File: config.mk
export PLATFORM = asap7
export DESIGN_NAME = beep_seq
export DESIGN_NICKNAME = d
export VERILOG_FILES = /design/src/rtl/beep_pkg.sv /design/src/rtl/beep_seq_tone_gen.sv /design/src/rtl/beep_seq.sv
export SDC_FILE = /design/constraint.sdc
export NUM_CORES = 1
export LEC_CHECK = 0
export BUFFER_PORTS_ARGS = -buffer_cell BUFx2_ASAP7_75t_R
export CORE_UTILIZATION = 25
export CORNER = TC
export DETAILED_ROUTE_END_ITERATION = 12
export PLACE_DENSITY = 0.44
export RECOVER_POWER = 50
export SLEW_MARGIN = 5
export SYNTH_ARGS = -nofsm -noshare
export SYNTH_HDL_FRONTEND = slang
export SYNTH_HIERARCHICAL = 1
export SYNTH_MINIMUM_KEEP_SIZE = 0
export SYNTH_SLANG_ARGS = --single-unit
File: constraint.sdc
# times in ps, capacitances in fF
create_clock -name clk -period 670 [get_ports clk]
set_clock_uncertainty 10 [all_clocks]
set_input_delay 0 -clock clk [delete_from_list [all_inputs] [get_ports clk]]
set_output_delay 0 -clock clk [all_outputs]
set_load 5 [all_outputs]
File: src/rtl/beep_pkg.sv
// Shared types for the buzzer sequencer: notes, FSM states and the melody ROM.
package beep_pkg;

    typedef enum logic [2:0] {REST, LOW, C5, E5, G5, C6} note_e;

    typedef enum logic [2:0] {IDLE, LOAD, PLAY, GAP, DONE} state_e;

    localparam int FREQ_LOW = 262;
    localparam int FREQ_C5  = 523;
    localparam int FREQ_E5  = 659;
    localparam int FREQ_G5  = 784;
    localparam int FREQ_C6  = 1047;

    typedef struct packed {
        note_e      note;
        logic [2:0] units;
    } entry_t;

    typedef struct packed {
        entry_t entry;
        logic   last;
    } rom_t;

    // units == 0 marks an empty melody (mode 3)
    function automatic rom_t rom_lookup(input logic [1:0] mode, input logic [1:0] idx);
        rom_t r;
        r.entry.note  = REST;
        r.entry.units = 3'd0;
        r.last        = 1'b1;
        case (mode)
            2'd0: begin
                r.last = (idx == 2'd3);
                case (idx)
                    2'd0:    r.entry = '{C5, 3'd2};
                    2'd1:    r.entry = '{E5, 3'd2};
                    2'd2:    r.entry = '{G5, 3'd2};
                    default: r.entry = '{C6, 3'd4};
                endcase
            end
            2'd1: begin
                r.last = (idx >= 2'd2);
                case (idx)
                    2'd1:    r.entry = '{REST, 3'd1};
                    default: r.entry = '{LOW, 3'd4};
                endcase
            end
            2'd2: r.entry = '{C6, 3'd1};
            default: ;
        endcase
        return r;
    endfunction

endpackage

File: src/rtl/beep_seq_tone_gen.sv
// Square-wave generator: toggles every i_half cycles, phase cleared on restart or disable.
module tone_gen #(
    parameter int HW = 11
) (
    input  logic          clk,
    input  logic          rst,
    input  logic [HW-1:0] i_half,
    input  logic          i_en,
    input  logic          i_restart,
    output logic          o_wave
);

    logic [HW-1:0] r_phase;
    logic          r_wave;

    always_ff @(posedge clk or negedge rst) begin
        if (!rst) begin
            r_phase <= '0;
            r_wave  <= 1'b0;
        end else if (!i_en || i_restart) begin
            r_phase <= '0;
            r_wave  <= 1'b0;
        end else if (r_phase == i_half - 1'b1) begin
            r_phase <= '0;
            r_wave  <= ~r_wave;
        end else begin
            r_phase <= r_phase + 1'b1;
        end
    end

    assign o_wave = r_wave;

endmodule

File: src/rtl/beep_seq.sv
// Buzzer melody sequencer: st rising edge plays the melody chosen by mode, over pulses at the end.
// Optional BEEP_MUTE_EN adds a mute input that silences beep without changing timing.
module beep_seq
    import beep_pkg::*;
#(
    parameter int CLK_HZ  = 1000000,
    parameter int UNIT_MS = 100,
    parameter int GAP_MS  = 20
) (
    input  logic       clk,
    input  logic       rst,
`ifdef BEEP_MUTE_EN
    input  logic       mute,
`endif
    input  logic       st,
    input  logic [1:0] mode,
    output logic       beep,
    output logic       busy,
    output logic       over
);

    localparam int UNIT_CYC = CLK_HZ / 1000 * UNIT_MS;
    localparam int GAP_CYC  = CLK_HZ / 1000 * GAP_MS;
    localparam int MAX_PLAY = 7 * UNIT_CYC;
    localparam int CNT_MAX  = (MAX_PLAY > GAP_CYC) ? MAX_PLAY : GAP_CYC;
    localparam int CNT_W    = $clog2(CNT_MAX + 1);

    localparam int HALF_LOW = CLK_HZ / (2 * FREQ_LOW);
    localparam int HALF_C5  = CLK_HZ / (2 * FREQ_C5);
    localparam int HALF_E5  = CLK_HZ / (2 * FREQ_E5);
    localparam int HALF_G5  = CLK_HZ / (2 * FREQ_G5);
    localparam int HALF_C6  = CLK_HZ / (2 * FREQ_C6);
    localparam int HW       = $clog2(HALF_LOW + 1);

    state_e           r_state;
    state_e           w_next;
    logic [1:0]       r_mode;
    logic [1:0]       r_idx;
    logic             r_st_d;
    logic [CNT_W-1:0] r_cnt;
    rom_t             w_rom;
    logic [CNT_W-1:0] w_play_len;
    logic [HW-1:0]    w_half;
    logic             w_wave;
    logic             w_start;

    assign w_rom      = rom_lookup(r_mode, r_idx);
    assign w_play_len = CNT_W'(UNIT_CYC) * CNT_W'(w_rom.entry.units);
    assign w_start    = st && !r_st_d;

    always_ff @(posedge clk or negedge rst) begin
        if (!rst) r_state <= IDLE;
        else      r_state <= w_next;
    end

    always_comb begin
        w_next = r_state;
        busy   = 1'b1;
        over   = 1'b0;
        case (r_state)
            IDLE: begin
                busy = 1'b0;
                if (w_start) w_next = LOAD;
            end
            LOAD: w_next = (w_rom.entry.units == 3'd0) ? DONE : PLAY;
            PLAY: if (r_cnt == w_play_len - 1'b1) w_next = w_rom.last ? DONE : GAP;
            GAP:  if (r_cnt == CNT_W'(GAP_CYC - 1)) w_next = PLAY;
            DONE: begin
                over   = 1'b1;
                w_next = IDLE;
            end
            default: w_next = IDLE;
        endcase
    end

    // One shared counter times both PLAY and GAP; it is cleared on every state change.
    always_ff @(posedge clk or negedge rst) begin
        if (!rst) begin
            r_st_d <= 1'b0;
            r_mode <= 2'd0;
            r_idx  <= 2'd0;
            r_cnt  <= '0;
        end else begin
            r_st_d <= st;
            case (r_state)
                IDLE: begin
                    r_cnt <= '0;
                    if (w_start) begin
                        r_mode <= mode;
                        r_idx  <= 2'd0;
                    end
                end
                LOAD: begin
                    r_idx <= 2'd0;
                    r_cnt <= '0;
                end
                PLAY: r_cnt <= (w_next != PLAY) ? '0 : r_cnt + 1'b1;
                GAP: begin
                    if (w_next != GAP) begin
                        r_cnt <= '0;
                        r_idx <= r_idx + 1'b1;
                    end else begin
                        r_cnt <= r_cnt + 1'b1;
                    end
                end
                default: r_cnt <= '0;
            endcase
        end
    end

    always_comb begin
        w_half = '0;
        case (w_rom.entry.note)
            LOW:     w_half = HW'(HALF_LOW);
            C5:      w_half = HW'(HALF_C5);
            E5:      w_half = HW'(HALF_E5);
            G5:      w_half = HW'(HALF_G5);
            C6:      w_half = HW'(HALF_C6);
            default: w_half = '0;
        endcase
    end

    tone_gen #(.HW(HW)) u_tone (
        .clk       (clk),
        .rst       (rst),
        .i_half    (w_half),
        .i_en      ((w_next == PLAY) && (w_rom.entry.note != REST)),
        .i_restart (r_state != PLAY),
        .o_wave    (w_wave)
    );

`ifdef BEEP_MUTE_EN
    assign beep = w_wave & ~mute;
`else
    assign beep = w_wave;
`endif

endmodule
== After elaboration in Yosys (flattened, before gate mapping) ==
Index checks and enable logic that the tools add are counted.

* Flip-flop bits (word level): 40
* Output and inout port bits: 3

* $add $sub $neg: 5
* Multipliers: 1
* Order comparisons: 1
* Equality and inequality tests: 23
* Mux-type cells: 23
* Bitwise gates (word level): 1
* Reductions and logical operators: 14

{| class="wikitable"
|+ Operator list
! operator !! count
|-
| $pmux W11 S5 || 1
|-
| $mux W20 || 2
|-
| $pmux W20 S2 || 1
|-
| $pmux W6 S3 || 2
|-
| $mux W11 || 2
|-
| $add A20 B1 Y20 const B || 1
|-
| $eq A20 B15 Y1 const B || 1
|-
| $eq A20 B20 Y1 || 1
|-
| $sub A20 B1 Y20 const B || 1
|-
| $eq A3 B2 Y1 const B || 5
|-
| $mul A12 B3 Y15 const A || 1
|-
| $mux W3 || 5
|-
| $pmux W3 S4 || 1
|-
| $add A11 B1 Y11 const B || 1
|-
| $eq A11 B11 Y1 || 1
|-
| $sub A11 B1 Y11 const B || 1
|-
| $eq A3 B3 Y1 const B || 3
|-
| $ne A3 B2 Y1 const B || 3
|-
| $eq A2 B2 Y1 const B || 3
|-
| $eq A3 B1 Y1 const B || 2
|-
| $logic_not A3 Y1 || 2
|-
| $pmux W2 S3 || 1
|-
| $reduce_bool A3 Y1 || 2
|-
| $eq A2 B1 Y1 const B || 2
|-
| 15 further kinds || 23
|}

== Longest topological paths before layout ==
Gate-level depths: netlist of the first run.

* Word-level depth: 13
* Gate-level depth with buffers: 12
* Depth with buffers taken out: 10

== By module ==
Netlist of the first run, hierarchy kept.

{| class="wikitable"
|+ By module, submodules not included
! module !! times used !! cells an instance !! area each (um^2)
|-
| beep_seq || 1 || 206 || 27.892
|-
| tone_gen || 1 || 89 || 13.195
|}

== Worst setup path after synthesis of the first run ==
OpenSTA, ideal clock, no wires.

* Kind: flip-flop to flip-flop
* Start: register r_mode[0]
* End: register u_tone.r_phase[0]
* Setup time: 8.0 ps
* Arrival: 418.4 ps
* Required time: 652.0 ps
* Path slack: 233.6 ps
* Cell stages (with the launch flop): 13
* Buffers on the path: 4
* Period minus slack after synthesis: 436.4 ps
* Cells stage by stage: DFFASRHQNx1 -> BUFx3 -> BUFx3 -> OA21x2 -> OR2x2 -> OR5x1 -> BUFx3 -> OR4x1 -> XNOR2x1 -> OR4x1 -> OA211x2 -> BUFx6f -> AND2x2

{| class="wikitable"
|+ RTL lines
! element !! line !! text
|-
| from (decl) || beep_seq.sv:37 || <nowiki>logic [1:0] r_mode;</nowiki>
|-
| from (signal assigned) || beep_seq.sv:89 || <nowiki>r_mode <= mode;</nowiki>
|-
| $eq A2 B2 Y1 (tied with other cells) || beep_pkg.sv:30 || <nowiki>case (mode)</nowiki>
|-
| $pmux W6 S3 * || beep_pkg.sv:30 ||
|-
| $eq A3 B3 Y1 (tied with other cells) || beep_seq.sv:113 || <nowiki>case (w_rom.entry.note)</nowiki>
|-
| $pmux W11 S5 * || beep_seq.sv:113 ||
|-
| via w_half[0] || beep_seq.sv:43 || <nowiki>logic [HW-1:0] w_half;</nowiki>
|-
| $sub A11 B1 Y11 * || beep_seq_tone_gen.sv:23 || <nowiki>end else if (r_phase == i_half - 1'b1) begin</nowiki>
|-
| $eq A11 B11 Y1 * || beep_seq_tone_gen.sv:23 ||
|-
| $mux W11 * || beep_seq_tone_gen.sv:23 ||
|-
| $mux W11 * || beep_seq_tone_gen.sv:20 || <nowiki>end else if (!i_en || i_restart) begin</nowiki>
|-
| to (signal assigned) || beep_seq_tone_gen.sv:27 || <nowiki>r_phase <= r_phase + 1'b1;</nowiki>
|-
| to (decl) || beep_seq_tone_gen.sv:13 || <nowiki>logic [HW-1:0] r_phase;</nowiki>
|}

The timed path passes the listed nets; every way through them passes the cells marked *.
A chain may end at the register's enable or synchronous reset.

== Worst setup path after layout of the first run ==
* Start: register r_mode[1]
* End: register u_tone.r_phase[0]

The elaborated chain is that of the path after synthesis.

==> results.json, run 1 <==
{
  "start_util_pct": 25.41,
  "dieHeight_um": 14.82,
  "unrepaired_setup_endpoints_after_global_routing": "no",
  "grt_pass1_wl_um": 1303,
  "synthSimpleGateAreaFrac_pct": 31.69,
  "dpl.hpwl_um": 575,
  "yosys.area_share.adder_pct": 0,
  "worst_skew_pair.late_latency_ps": 59,
  "ys_top_cells_by_area": "DFFASRHQNx1 37%, XNOR2x2 5.9%, AND3x1 5.1%, NAND2x1 4.9%, OR3x1 4.7%",
  "crit_path_max_fanout": 12,
  "finalWorstPathRequiredPeriod_ps": 520.8,
  "cts-htree-levels": 2,
  "synth.yosys.seq_area_share_pct": 36.91,
  "core_outline_area_sq_um": 161.7,
  "grt_pass1_vias": 2585,
  "final_core_util_pct": 28.98,
  "setup_ws_ps": 149.2,
  "hold_viol": 0,
  "ant_diodes": 0,
  "grt_start_max_net_pins": 41,
  "crit_path_required_time_ps": 714,
  "cts.sinks": 40,
  "detail_route.first_pass.iterations": 3,
  "mapped_avg_cell_area_sq_um": 0.1393,
  "hold_path.class": "input port to async pin",
  "drt_drc_violations_left": 0,
  "design.final.nets": 354,
  "gr_ovfl_total": 0,
  "wire_per_inst_um": 1.824,
  "groute.layer.m4.usage_pct": 1.286,
  "rrSetupSlack_ps": 149,
  "die_area_sq_um": 219.6,
  "detail-route-antenna-nets": 0,
  "synth_top_cell_by_area": "DFFASRHQNx1",
  "ys.flop_type": "DFFASRHQNx1",
  "yosysWarnings": 33,
  "worst_ep_arrival_time_ps": 564,
  "synth_comb_area_leader": "simple AND/OR/NAND/NOR gates",
  "crit-reg2reg-launch": "r_mode[1]",
  "drt-total-wl_um": 810,
  "maxCapViolCount": 0,
  "power.density_cell_area_mw_per_mm2": 5953,
  "vdd_ir_drop_max_uv": 1076,
  "r2r.worst_path.cells": 9,
  "fp-row-count": 47,
  "postCtsSetupBuffers": 0,
  "worstSetupPathType": "flip-flop to flip-flop",
  "final.setup.tns_ps": 0,
  "gp_routability_congestion": 0.5535,
  "final_setup_viols": 0,
  "number_of_distinct_standard_cells_referenced_by_the_synthesized_netlist": 34,
  "global_route.peak_usage_layer": "M2",
  "fraction_of_the_mapped_netlist_area_in_compound_gates_pct": 15.86,
  "clock-root-buffer": "BUFx4",
  "grt_use_m2_pct": 11.52,
  "cts_max_path_buffers": 2,
  "synthArstFlopShare_pct": 100.0,
  "cts_inserted_buffers": 5,
  "synthCells": 295,
  "yosys_register_bits": 40,
  "timing.slew.headroom_pct": 42.88,
  "finalMaxSlewViolations": 0,
  "fmaxAchievable_mhz": 1920,
  "detailroute.via_count": 2871,
  "route.detailed.vias_per_inst": 6.466,
  "tritoncts": "built",
  "worstSetupStartpointType": "flip-flop",
  "rr_endpoint": "u_tone/r_phase[0]",
  "final_min_period_over_clock_period_pct": 77.73,
  "number_of_violations_reported_at_the_end_of_detailed_routing_iteration_0": 81,
  "port_buffers": 7,
  "worst_pin_slew_ps": 182.8,
  "top_level_ports": 8,
  "worst_setup_slack_before_clock_tree_synthesis_ps": 157.8,
  "top_area_cell_type_share_of_the_netlist_area_pct": 36.91,
  "area_added_between_synthesis_and_finish_pct": 14.09,
  "final.fill_count": 758,
  "m3_usage_pct": 9.230,
  "synth-xor-area-share_pct": 10.57,
  "die_x_um": 14.82,
  "worst_setup_hold_path_clk_slew_ps": 26,
  "cts_repair_resize_count": 0,
  "final_layout_size_suffix_gt1_share_pct": 33.43,
  "syn-cell-area_sq_um": 41.09,
  "cp-end-kind": "flip-flop",
  "power.static_leakage_nw": 33.10,
  "gr-usage-all-layers_pct": 4.727,
  "status": "complete, no violations"
}
worst max-delay path, cell delays in order, from the launching register on:
cell and delay [ps]:
DFFASRHQNx1 99, INVx1 47, AO21x1 43, NAND2x1 34, OR5x1 75, OR4x1 50
XNOR2x1 24, OR4x1 44, OA211x2 53, AND2x2 30
synthesized netlist by cell type, types with 6 or more instances:
master / instances
DFFASRHQNx1: 40
AND3x1: 24
NAND2x1: 23
OR3x1: 22
INVx1: 18
OR2x2: 16
XNOR2x2: 15
OAI21x1: 14
OA21x2: 13
XOR2x2: 11
AND2x2: 10
OR4x1: 10
BUFx2: 8
NOR2x1: 8
OA211x2: 8
OR5x1: 8
AND3x2: 7
AO21x1: 6
worst max path at each step:
stage / cells past startpoint / endpoint / start / slack, ps
finish: 9 / u_tone/r_phase[0] / r_mode[1] / 149
global route: 9 / u_tone/r_phase[0] / r_mode[1] / 134
CTS: 9 / u_tone/r_phase[0] / r_mode[1] / 150
detailed placement: 9 / u_tone/r_phase[0] / r_mode[1] / 158
global placement: 9 / u_tone/r_phase[0] / r_mode[1] / 160
floorplan: 12 / u_tone/r_phase[0] / r_mode[0] / 234
per-stage QoR:
stage	hold WS [ps]	instances	instance area (sq um)	total power, mW
2_1_floorplan	-31.16	333	42.75	0.2175
3_3_place_gp	-3.490	420	44.83	0.2296
3_5_place_dp	-3.355	420	44.83	0.2299
4_1_cts	11.63	444	46.87	0.2814
5_1_grt	13.13	444	46.87	0.2929
6_report	9.363	444	46.87	0.2790
routing by layer:
layer  wire, um  part of all wire [%]
M7            0                     0
M6            0                     0
M5           13                   1.6
M4           39                   4.8
M3          395                    49
M2          361                    45
cell type report:
type / count / area, sq um / share of cell area (%)
Tap cell: 94 / 2.741 / 5.848
Sequential cell: 40 / 15.16 / 32.35
Clock buffer: 6 / 0.7144 / 1.524
Clock inverter: 2 / 0.1604 / 0.3421
Timing Repair Buffer: 23 / 1.677 / 3.577
Tie cell: 40 / 1.750 / 3.733
Multi-Input combinational cell: 221 / 23.88 / 50.95
Inverter: 18 / 0.7873 / 1.680
power breakdown:
part           switching (mW)  total, mW  internal, mW
clock network          0.0260     0.0471        0.0211
registers              0.0185     0.0729        0.0544
logic                  0.0822      0.159        0.0768
flip-flops by register name (all words and copies together), names as in the netlist:
register and flops:
u_tone/r_phase 11, r_cnt 20, r_mode 2, r_state 3, u_tone/o_wave 1, r_st_d 1
r_idx 2
cell families (layout without fill, tap and decap cells):
logic type,Yosys count,after routing
DFF,40,40
xor gates and xnor gates,27,27
AOI/OAI and AO/OA,56,56
other,2,40
buffers and inverters,32,49
and+or+nand+nor,138,138
cells in the final DEF (no fill, tap or decap), drive strengths merged:
cell       count
AO221          1
OR3           22
NAND3          3
DFFASRHQN     40
AO22           3
AO211          1
AND2          13
NOR2           8
AND4           3
AND5           1
OAI22          1
OA22           1
OR4           10
OR2           16
NAND2         23
AO21           6
XNOR2         16
AOI21          4
OAI21         14
INV           20
OA31           1
OA21          13
AO32           3
AND3          31
BUF           29
OA211          8
OR5            8
XOR2          11
TIEHI         40
repair_timing:
action / CTS / global route
hold buffers: 16 / 0
endpoints found under the hold margin: 44 / 0
endpoints found under the setup margin: 0 / 0
Note: power is estimated with default switching activity, not from simulation.
==> inputs of run 2 (changes only) <==
--- a/config.mk
+++ b/config.mk
@@ -5,6 +5,7 @@
 export SDC_FILE = /design/constraint.sdc
 export NUM_CORES = 1
 export LEC_CHECK = 0
+export ABC_AREA = 1
 export BUFFER_PORTS_ARGS = -buffer_cell BUFx2_ASAP7_75t_R
 export CORE_UTILIZATION = 25
 export CORNER = TC
==> constraint.sdc (replaced) <==
# times in ps, capacitances in fF
create_clock -name clk -period 485 [get_ports clk]
set_clock_uncertainty 10 [all_clocks]
set_input_delay 0 -clock clk [delete_from_list [all_inputs] [get_ports clk]]
set_output_delay 0 -clock clk [all_outputs]
set_load 5 [all_outputs]
==> results.json, run 2 <==
{
  "top_area_cell_type_share_of_the_netlist_area_pct": 31.07,
  "die_x_um": 15.97,
  "power.static_leakage_nw": 38.49,
  "power.density_cell_area_mw_per_mm2": 9464,
  "top_register": "r_cnt",
  "cts_max_path_buffers": 2,
  "placed_cells_incl_taps": 506,
  "vdd_ir_drop_max_uv": 2198,
  "crit-reg2reg-launch": "r_mode[1]",
  "detail-route-antenna-nets": 0,
  "gr_ovfl_total": 0,
  "crit_path_max_fanout": 7,
  "yosys_register_bits": 40,
  "most-common-layout-cells": "51 x INVx1, 44 x NOR2x1, 40 x NAND2x1, 40 x DFFASRHQNx1, 40 x TIEHIx1",
  "synthCells": 363,
  "final_min_period_over_clock_period_pct": 94.83,
  "ys.flop_type": "DFFASRHQNx1",
  "unrepaired_setup_endpoints_after_global_routing": "no",
  "core_outline_area_sq_um": 191.8,
  "area_added_between_synthesis_and_finish_pct": 13.92,
  "tritoncts": "built",
  "hold_path.class": "input port to async pin",
  "top_regs": "r_cnt: 20 flops, u_tone/r_phase: 11 flops, r_state: 3 flops",
  "rrSetupSlack_ps": 25,
  "r2r.worst_path.cells": 16,
  "ant_diodes": 0,
  "port_buffers": 7,
  "wire_per_inst_um": 1.537,
  "drt-total-wl_um": 819,
  "timing.slew.headroom_pct": 40.97,
  "cts-htree-levels": 2,
  "worst_setup_hold_path_clk_slew_ps": 26,
  "finalWorstPathRequiredPeriod_ps": 459.9,
  "cts_repair_resize_count": 0,
  "worst_hold_slack_after_final_layout_ps": 7.423,
  "drt_drc_violations_left": 0,
  "gp_routability_congestion": 0.5344,
  "most_used_standard_cell_by_instance_count_after_synthesis": "INVx1",
  "largest_register_ffs": 20,
  "cts.sinks": 40,
  "syn-cell-area_sq_um": 48.80,
  "synth_top_cell_by_area": "DFFASRHQNx1",
  "crit_path_required_time_ps": 516,
  "grt_pass1_vias": 2925,
  "grt_start_max_net_pins": 41,
  "most_common_library_cell_in_the_layout_ignoring_fill_and_taps": "INVx1",
  "ys_top_cells_by_area": "DFFASRHQNx1 31%, NOR2x1 7.9%, NAND2x1 7.2%, XOR2x2 6.9%, NOR2x2 5.7%",
  "worstSetupPathType": "flip-flop to flip-flop",
  "final.fill_count": 921,
  "mapped_avg_cell_area_sq_um": 0.1344,
  "top_level_ports": 8,
  "start_util_pct": 25.44,
  "hold_viol": 0,
  "worst_ep_arrival_time_ps": 491,
  "yosysWarnings": 33,
  "worst_pin_slew_ps": 188.9,
  "finalMaxSlewViolations": 0,
  "final_setup_viols": 0,
  "dieHeight_um": 15.97,
  "cts_inserted_buffers": 5,
  "final.setup.tns_ps": 0,
  "route.detailed.vias_per_inst": 5.593,
  "fp-row-count": 51,
  "final_layout_size_suffix_gt1_share_pct": 30.86,
  "synthArstFlopShare_pct": 100.0,
  "status": "complete, no violations",
  "maxCapViolCount": 0,
  "die_area_sq_um": 255.1,
  "grt_pass1_wl_um": 1403,
  "cp-end-kind": "flip-flop",
  "fin_cells": 533,
  "worst_skew_pair.late_latency_ps": 58,
  "fmaxAchievable_mhz": 2174,
  "clock-root-buffer": "BUFx4",
  "dpl.hpwl_um": 650.6,
  "number_of_violations_reported_at_the_end_of_detailed_routing_iteration_0": 66,
  "design.final.nets": 436,
  "rr_endpoint": "u_tone/r_phase[2]",
  "worstSetupStartpointType": "flip-flop",
  "number_of_distinct_standard_cells_referenced_by_the_synthesized_netlist": 35,
  "synth.yosys.seq_area_share_pct": 31.07,
  "sequential_cell_area_sq_um": 15.16,
  "yosys-top-cells-count": "51 x INVx1, 44 x NOR2x1, 40 x DFFASRHQNx1, 40 x NAND2x1, 21 x XOR2x2",
  "detailroute.via_count": 2981,
  "gr-usage-all-layers_pct": 4.178,
  "detail_route.first_pass.iterations": 2,
  "multi_input_area_sq_um": 29.80
}
-- run 2: cell types whose count changed after synthesis, moves of 16 or more --
cell and change:
OR2x2 -16, NOR2x1 +36, INVx1 +33, NOR2x2 +19, NAND2x1 +17, OR3x1 -18
-- run 2: cell families (layout without fill, tap and decap cells) --
| kind of cell | Yosys count | in the layout | share of synthesized area, % |
|---|---|---|---|
| and+or+nand+nor | 171 | 171 | 38.66 |
| AOI/OAI and AO/OA | 56 | 56 | 12.82 |
| buffers and inverters | 65 | 95 | 7.679 |
| xor gates and xnor gates | 29 | 29 | 9.591 |
| DFF | 40 | 40 | 31.07 |
| other | 2 | 40 | 0.1793 |
-- run 2: power by group --
| part | internal, mW | switching, mW |
|---|---|---|
| logic | 0.140 | 0.232 |
| registers | 0.0787 | 0.0201 |
| clock network | 0.0205 | 0.0348 |
| total | 0.239 | 0.287 |
-- run 2: how the worst max path moves through the flow --
stage | startpoint | to | cells past startpoint
2_1_floorplan | r_idx[1] | u_tone/r_phase[0] | 16
3_3_place_gp | r_idx[0] | u_tone/r_phase[2] | 16
3_5_place_dp | r_mode[1] | u_tone/r_phase[10] | 15
4_1_cts | r_idx[0] | u_tone/r_phase[2] | 16
5_1_grt | r_mode[1] | u_tone/r_phase[2] | 16
6_report | r_mode[1] | u_tone/r_phase[2] | 16
-- run 2: cell type report --
| cell class | instances | area share (%) |
|---|---|---|
| Multi-Input combinational cell | 256 | 53.61 |
| Sequential cell | 40 | 27.28 |
| Clock inverter | 2 | 0.2623 |
| Timing Repair Buffer | 30 | 4.432 |
| Tap cell | 102 | 5.350 |
| Tie cell | 40 | 3.147 |
| Clock buffer | 5 | 0.9179 |
| Inverter | 58 | 5.009 |
-- run 2: per-stage QoR --
step,cell area (sq um),util [%],power (mW),setup slack (ps)
CTS,55.13,28.74,0.5166,5.772
detailed placement,53.30,27.79,0.4553,11.22
global route,55.59,28.98,0.5541,6.376
global placement,53.30,27.79,0.4553,13.44
floorplan,50.46,-,0.4347,47.73
finish,55.59,28.98,0.5261,25.06
-- run 2: repair_timing --
action,4_1_cts,5_1_grt
setup endpoints to repair,0,11
setup buffers,0,4
hold endpoints to repair,46,0
hold buffers,16,0
-- run 2: worst max-delay path, stage by stage (launching register included) --
cell and delay [ps]:
DFFASRHQNx1 98, AND2x4 40, INVx2 13, NOR2x1 21, OR3x1 42, NOR2x1 15
NAND2x1 22, NOR2x1 20, NAND2x1 18, NOR2x1 14, AOI21x1 12, OAI21x1 24
NOR2x2 19, NAND2x2 17, NAND2x2 15, BUFx6f 28, NOR2x2 11
-- run 2: layer usage --
layer,track usage (%),wire length (um)
M3,8.362,399
M6,0,0
M5,1.099,14
M2,9.659,377
M7,0,0
M4,1.179,28
==> inputs of run 3 (changes only) <==
--- a/config.mk
+++ b/config.mk
@@ -7,12 +7,13 @@
 export LEC_CHECK = 0
 export ABC_AREA = 1
 export BUFFER_PORTS_ARGS = -buffer_cell BUFx2_ASAP7_75t_R
+export CORE_ASPECT_RATIO = 1.5
 export CORE_UTILIZATION = 25
 export CORNER = TC
 export DETAILED_ROUTE_END_ITERATION = 12
 export PLACE_DENSITY = 0.44
 export RECOVER_POWER = 50
-export SLEW_MARGIN = 5
+export SETUP_SLACK_MARGIN = 30.0
 export SYNTH_ARGS = -nofsm -noshare
 export SYNTH_HDL_FRONTEND = slang
 export SYNTH_HIERARCHICAL = 1
==> results.json, run 3 (synthesis gave the netlist of run 2 again) <==
{
  "detail_route.first_pass.iterations": 3,
  "final_layout_size_suffix_gt1_share_pct": 32.57,
  "power.static_leakage_nw": 39.38,
  "power.density_cell_area_mw_per_mm2": 9628,
  "crit_path_max_fanout": 7,
  "worst_setup_hold_path_clk_slew_ps": 26,
  "detail-route-antenna-nets": 0,
  "final.fill_count": 943,
  "cts.sinks": 40,
  "port_buffers": 7,
  "placement.cell_area_sq_um": 54.03,
  "gp_routability_congestion": 0.5390,
  "worst_pin_slew_ps": 185.0,
  "ant_diodes": 0,
  "tritoncts": "built",
  "maxCapViolCount": 0,
  "cts-htree-levels": 2,
  "worst_setup_slack_before_clock_tree_synthesis_ps": 4.523,
  "dieHeight_um": 19.11,
  "worstSetupStartpointType": "flip-flop",
  "gr-usage-all-layers_pct": 4.524,
  "top_regs": "r_cnt: 20 flops, u_tone/r_phase: 11 flops, r_state: 3 flops",
  "finalMaxSlewViolations": 0,
  "crit-reg2reg-launch": "r_mode[0]",
  "detailroute.via_count": 2948,
  "final_core_util_pct": 29.50,
  "die_area_sq_um": 256.2,
  "final.setup.tns_ps": 0,
  "fin_cells": 562,
  "area_added_between_synthesis_and_finish_pct": 16.61,
  "vdd_ir_drop_max_uv": 1626,
  "placed_cells_incl_taps": 531,
  "worst_hold_slack_after_final_layout_ps": 6.528,
  "top_level_ports": 8,
  "drt_drc_violations_left": 0,
  "fp-row-count": 63,
  "crit_path_required_time_ps": 518,
  "rr_endpoint": "u_tone/r_phase[4]",
  "finalWorstPathRequiredPeriod_ps": 435.3,
  "status": "complete, no violations",
  "largest_register_ffs": 20,
  "design.final.nets": 440,
  "p_total_mw": 0.5479,
  "most_common_library_cell_in_the_layout_ignoring_fill_and_taps": "INVx1",
  "hold_viol": 0,
  "worst_ep_arrival_time_ps": 468,
  "timing.slew.headroom_pct": 42.20,
  "route.detailed.vias_per_inst": 5.246,
  "number_of_violations_reported_at_the_end_of_detailed_routing_iteration_0": 46,
  "clock-root-buffer": "BUFx4",
  "final_cell_area_excluding_filler_cells_sq_um": 56.91,
  "cts_max_path_buffers": 2,
  "final_min_period_over_clock_period_pct": 89.74,
  "worst_skew_pair.late_latency_ps": 60,
  "setup_ws_ps": 49.74,
  "top_register": "r_cnt",
  "cts_inserted_buffers": 5,
  "grt_pass1_vias": 2945,
  "most-common-layout-cells": "49 x INVx1, 44 x NOR2x1, 40 x DFFASRHQNx1, 40 x TIEHIx1, 39 x NAND2x1",
  "grt_pass1_wl_um": 1428,
  "fmaxAchievable_mhz": 2297,
  "dpl.hpwl_um": 718.4,
  "start_util_pct": 25.30,
  "grt_start_max_net_pins": 41,
  "unrepaired_setup_endpoints_after_global_routing": "no",
  "hold_path.class": "input port to async pin",
  "gr_ovfl_total": 0,
  "die_x_um": 13.41,
  "r2r.worst_path.cells": 17,
  "cp-end-kind": "flip-flop",
  "wire_per_inst_um": 1.553,
  "worstSetupPathType": "flip-flop to flip-flop",
  "rrSetupSlack_ps": 50,
  "final_setup_viols": 0,
  "drt-total-wl_um": 873,
  "core_outline_area_sq_um": 192.9,
  "cp-startpoint": "r_mode[0]"
}
==> run 3: cell types whose count changed in the layout (fill, tap and decap cells not counted), sizes merged <==
cell,previous run,this run
BUF,35,40
==> run 3: cell type report <==
cell class                 count  area (sq um)  share of cell area, %
clock buffer                   6        0.7144                  1.255
multi-input combinational    256         29.87                  52.50
inverter                      58         2.814                  4.945
clock inverter                 2        0.1604                 0.2818
tap                          126         3.674                  6.457
timing repair buffer          34         2.756                  4.842
sequential                    40         15.16                  26.65
tie                           40         1.750                  3.075
==> run 3: routing by layer <==
| metal | wire length, um | part of all wire [%] | GRT usage [%] |
|---|---|---|---|
| M2 | 296 | 34 | 8.110 |
| M3 | 539 | 62 | 11.13 |
| M4 | 22 | 2.5 | 1.125 |
| M5 | 15 | 1.7 | 1.220 |
| M6 | 0 | 0 | 0 |
| M7 | 0 | 0 | 0 |
==> run 3: worst max-delay path: stages, from the launching register on <==
cell and delay, ps:
DFFASRHQNx1 65, BUFx3 34, INVx8 13, NAND2x2 10
OAI21x1 35, INVx3 21, AOI21x1 17, NOR2x1 20
NAND2x2 16, NOR2x2 17, NAND3x1 24, OAI21x1 21
NOR3x1 15, INVx1 12, NOR2x1 23, NAND2x2 19
BUFx6f 27, NOR2x2 10
==> run 3: how the worst max path moves through the flow <==
stage,endpoint,depth (start not counted),slack (ps)
2_1_floorplan,u_tone/r_phase[0],16,48
3_3_place_gp,u_tone/r_phase[10],16,4
3_5_place_dp,u_tone/r_phase[10],16,5
4_1_cts,u_tone/r_phase[4],16,36
5_1_grt,u_tone/r_phase[4],17,33
6_report,u_tone/r_phase[4],17,50
==> run 3: power by group <==
group	internal [mW]	switching, mW
clock network	0.0292	0.0372
registers	0.0786	0.0132
logic	0.146	0.244
==> run 3: what timing repair did <==
item | 4_1_cts | 5_1_grt
hold buffers | 16 | 0
setup buffers | 6 | 1
endpoints found under the hold margin | 46 | 0
resized for setup | 0 | 4
endpoints found under the setup margin | 11 | 11
gates cloned | 0 | 0
pin swaps | 1 | 1
